--- src/rtl/inst_buffer.sv ---
// N-wide circular instruction buffer between Fetch and Dispatch.
// Occupancy, free space and head entries are driven from registered state only.
module inst_buffer #(
    parameter int N     = 3,
    parameter int DEPTH = 8,
    parameter int PKT_W = 64,
    parameter int CNT_W = $clog2(N + 1),
    parameter int OCC_W = $clog2(DEPTH + 1)
) (
    input  logic               clock,
    input  logic               reset,
    input  logic [N*PKT_W-1:0] inst_buffer_inputs,
    input  logic [CNT_W-1:0]   instructions_valid,
    output logic [CNT_W-1:0]   inst_buffer_spots,
    input  logic               flush,
    input  logic [CNT_W-1:0]   dispatch_spots,
    output logic [N*PKT_W-1:0] inst_buffer_outputs,
    output logic [CNT_W-1:0]   outputs_valid
);

    localparam int PTR_W = (DEPTH > 1) ? $clog2(DEPTH) : 1;
    localparam logic [OCC_W-1:0] DEPTH_O = OCC_W'(DEPTH);
    localparam logic [OCC_W-1:0] N_O     = OCC_W'(N);
    localparam logic [CNT_W-1:0] N_C     = CNT_W'(N);

    logic [PKT_W-1:0] mem [DEPTH];
    logic [PTR_W-1:0] head;
    logic [PTR_W-1:0] tail;
    logic [OCC_W-1:0] count;
    logic [OCC_W-1:0] free;
    logic [CNT_W-1:0] enq;
    logic [CNT_W-1:0] deq;

    // Handshake: Fetch may offer at most inst_buffer_spots packets (lanes 0..k-1);
    // Dispatch takes min(dispatch_spots, outputs_valid) from lane 0 upward.
    // Free space is taken before the same-cycle dequeue, so a full buffer
    // advertises zero even while it drains.
    always_comb begin
        free              = DEPTH_O - count;
        inst_buffer_spots = (free >= N_O) ? N_C : free[CNT_W-1:0];
        outputs_valid     = (count >= N_O) ? N_C : count[CNT_W-1:0];
        enq = (instructions_valid < inst_buffer_spots) ? instructions_valid : inst_buffer_spots;
        deq = (dispatch_spots < outputs_valid) ? dispatch_spots : outputs_valid;
    end

    always_comb begin
        inst_buffer_outputs = '0;
        for (int i = 0; i < N; i++) begin
            if (CNT_W'(i) < outputs_valid)
                inst_buffer_outputs[i*PKT_W +: PKT_W] = mem[head + PTR_W'(i)];
        end
    end

    // Entry storage carries no reset; only pointers and count define contents.
    always_ff @(posedge clock) begin
        if (!reset && !flush) begin
            for (int j = 0; j < N; j++) begin
                if (CNT_W'(j) < enq)
                    mem[tail + PTR_W'(j)] <= inst_buffer_inputs[j*PKT_W +: PKT_W];
            end
        end
    end

    always_ff @(posedge clock) begin
        if (reset || flush) begin
            head  <= '0;
            tail  <= '0;
            count <= '0;
        end else begin
            head  <= head + PTR_W'(deq);
            tail  <= tail + PTR_W'(enq);
            count <= count + OCC_W'(enq) - OCC_W'(deq);
        end
    end

`ifndef SYNTHESIS
    a_fetch_overrun: assert property (@(posedge clock) disable iff (reset || flush)
        instructions_valid <= inst_buffer_spots)
        else $error("inst_buffer: Fetch sent more packets than advertised spots");
    a_count_max: assert property (@(posedge clock) disable iff (reset)
        count <= DEPTH_O)
        else $error("inst_buffer: occupancy above DEPTH");
    a_count_min: assert property (@(posedge clock) disable iff (reset)
        OCC_W'(deq) <= count)
        else $error("inst_buffer: dequeue larger than occupancy");
`endif

endmodule

--- config.mk ---
export PLATFORM = ihp-sg13g2
export DESIGN_NAME = inst_buffer
export DESIGN_NICKNAME = d
export VERILOG_FILES = /design/src/rtl/inst_buffer.sv
export SDC_FILE = /design/constraint.sdc
export NUM_CORES = 2
export LEC_CHECK = 0
export BUFFER_PORTS_ARGS = -buffer_cell sg13g2_buf_2
export CAP_MARGIN = 30
export CORE_MARGIN = 24
export CORE_UTILIZATION = 30
export DETAILED_ROUTE_END_ITERATION = 12
export MAX_ROUTING_LAYER = Metal4
export PLACE_DENSITY_LB_ADDON = 0.15
export SLEW_MARGIN = 5
export SYNTH_ARGS = -nofsm -noshare
export SYNTH_HDL_FRONTEND = slang
export SYNTH_SLANG_ARGS = --single-unit
--- constraint.sdc ---
create_clock -name clock -period 2.1 [get_ports clock]
set_input_delay 0.63 -clock clock [delete_from_list [all_inputs] [get_ports clock]]
set_output_delay 0.63 -clock clock [all_outputs]
set_load 0.1 [all_outputs]
==> results.cfg <==
[detailed_routing]
wl_per_cell_um = 45.47
avgViaCountPerCell = 6.390
firstDrtPassIters = 5
detail-route-antenna-nets = 0
drt-total-wl_um = 244700
dr_total_vias = 34390
drt_iter0_markers = 1911
drc = 0

[flow_run]
drv_cap = 0

[synthesis]
synthFlopType = dfrbpq_1
yosysSeqAreaShare_pct = 33.03
synth.area.top_cells = dfrbpq_1 33%, mux2_1 28%, mux4_1 12%, o21ai_1 5.5%, nand2_1 4.0%
ys_seq_elements = 522
yosys.area.top_type_share_pct = 33.03
synth_top_area_cell = dfrbpq_1
syn_area_per_cell_um2 = 18.58
netlist_instances = 4166
ys_warn_count = 1
synth_area_mm2 = 0.07742
synthDistinctLibCells = 37

[run_status]
outcome = finished, violations left
violations = max-fanout violations, negative setup slack

[sta]
hold_violations = 0
maxSlewHeadroom_pct = 88.41
min_period_over_period_pct = 108.1
finalMaxSlewViolations = 0
tightest_slew_ns = 0.2907
max_clock_freq_mhz = 440.4
rsz0062_at_grt = yes
layout_setup_ws_ns = -0.1709
fin_worst_hold_slack_ns = 0.3199
setup_viol_count_final = 192
fin_skew_ns = 0.006061
finalCriticalPeriod_ns = 2.271
drv_fanout = 1

[cts]
cts_root_buf = buf_16
cts_max_level = 4
cts_hold_buf = 0
cts_tree = done
cts.sinks = 522
numCtsBuffers = 83
clkLatencyLatePin_ns = 0.36
clk_pin_slew_worst_paths_ns = 0.03
cts_buffer_depth = 3

[floorplan]
taps = 0
die_area_mm2 = 0.3091
start_util_pct = 30.32
num_rows = 133
die_h_um = 556.0
core_mm2 = 0.2553
fp.dieW_um = 556.0
pin_count = 395

[placement]
io_buffers = 394
place_congestion = 0.6835
hpwl_um = 192700

[global_route]
grt_max_degree = 17
grt_pass1_wl_um = 340200
grt_overflow = 0
grt_usage_pct = 13.72
grt_pass1_vias = 36880
grt_antenna_before_repair = 4

[worst_setup_path]
path_cells = buf_16 > buf_8 > buf_16 > buf_8 > mux2_1 > buf_1 > o21ai_1 > nor2_1 > a21oi_2 > nor2_2 > buf_16
critPathSlowestCell = dfrbpq_2
required_ns = 1.47
cp_max_fo = 8
path_delay_family = buffers and inverters
crit_top_cell = buf_16
end_kind = output pin
critPathLaunchType = register
r2r_setup_slack_ns = 0.19
path_class = reg2out
slowest_delay_ns = 0.22
worstPathArrival_ns = 1.64
critPathBufInv = 6

[final_layout]
layout-drive-gt1-share_pct = 26.80
area_growth_pct = 35.54
ff_latch_area_mm2 = 0.02558
final_nets = 5566
final.fill_count = 15180
multi_input_area_mm2 = 0.04598
fin_util_pct = 41.10

[pwr]
finalPower_mw = 48.36
irDropWorstVdd_uv = 9246
leakage_nw = 10440
pwr_density_cell_mw_per_mm2 = 460.9

[hold_path]
hp-class = reg2reg
layout by cell type, fill, tap and decap left out, types with 125 or more instances in the layout:
cell | Yosys | layout
buf_1 | 301 | 187
buf_16 | 13 | 379
buf_2 | 91 | 328
buf_4 | 95 | 125
buf_8 | 88 | 262
dfrbpq_1 | 522 | 517
mux2_1 | 1181 | 1171
mux4_1 | 243 | 243
nand2_1 | 431 | 349
nor2_1 | 241 | 225
o21ai_1 | 468 | 468
tiehi | 1 | 522
flip-flops by register name, summed over array words and instances, names as in the netlist:
| register | cells |
|---|---|
| count | 4 |
| mem | 512 |
| tail | 3 |
| head | 3 |
layout make-up:
class                           count  area share [%]
Timing Repair Buffer             1183           23.89
Multi-Input combinational cell   3047           43.82
Clock buffer                       98           4.236
Sequential cell                   522           24.38
Inverter                            8         0.04841
Antenna cell                        2         0.01037
Tie cell                          522           3.610
Yosys cell counts, types with 5 or more instances:
master / count
mux4_1: 243
buf_2: 91
or2_1: 5
buf_16: 13
nor2_2: 9
buf_8: 88
nor2b_1: 82
nor2_1: 241
xnor2_1: 11
nand2_1: 431
mux2_1: 1181
nand3_1: 8
nand2b_1: 16
buf_1: 301
buf_4: 95
nor3_1: 11
inv_1: 8
a21oi_1: 124
a22oi_1: 66
a21o_1: 71
dfrbpq_1: 522
o21ai_1: 468
and2_1: 56
what timing repair did:
| item | 4_1_cts | 5_1_grt |
|---|---|---|
| pin swaps | 98 | 87 |
| endpoints found under the setup margin | 255 | 286 |
| resized for setup | 322 | 103 |
| setup buffers | 33 | 33 |
kinds of logic after synthesis:
group / Yosys count / share of synthesized area (%)
muxes: 1424 / 39.64
other: 1 / 0.009375
buffers and inverters: 596 / 9.168
and+or+nand+nor: 875 / 8.770
AOI/OAI and AO/OA: 734 / 9.121
DFF: 522 / 33.03
xor gates and xnor gates: 14 / 0.2625
worst register-to-register path, stage by stage, from the launching register on:
cell      delay (ns)
dfrbpq_1        0.21
buf_2           0.12
buf_2           0.12
nor2_1          0.05
a221oi_1        0.17
buf_4           0.16
nand2_2         0.09
nand2b_1        0.12
buf_4           0.13
buf_2           0.14
buf_4           0.12
mux2_1          0.13
mux2_1          0.12
mux2_1          0.12
stage by stage:
| stage | TNS [ns] | instance area, µm² | worst slack, ns | std cells |
|---|---|---|---|---|
| after CTS | -49.64 | 103900 | -0.3097 | 5351 |
| after global placement | -46.41 | 97120 | -0.2964 | 5220 |
| final | -19.23 | 104900 | -0.1709 | 5382 |
| after floorplan | 0 | 81830 | 0.008287 | 4687 |
| after detailed placement | -55.49 | 97120 | -0.3066 | 5220 |
| after global routing | -60.53 | 104900 | -0.3796 | 5382 |
layer usage:
layer / wire [µm] / up-vias / GRT usage, %
Metal4: 4761 / 0 / 0.1512
Metal2: 121600 / 16370 / 22.48
Metal3: 118400 / 549 / 17.59
Metal1: - / 17470 / -
Metal5: 0 / - / -
final timing paths:
| path | start | endpoint | cells past startpoint |
|---|---|---|---|
| max | head[0] | inst_buffer_outputs[15] | 11 |
| min | mem[1][14] | mem[1][14] | 1 |
| max reg2reg | count[2] | mem[6][24] | 13 |
| min reg2reg | mem[1][14] | mem[1][14] | 1 |
where the power goes:
| part | total (mW) | switching (mW) | internal (mW) |
|---|---|---|---|
| combinational | 19.3 | 9.30 | 10.0 |
| sequential | 18.7 | 1.65 | 17.0 |
| clock | 10.4 | 3.60 | 6.77 |
| total | 48.4 | 14.5 | 33.8 |
Note: power is estimated with default switching activity, not from simulation.
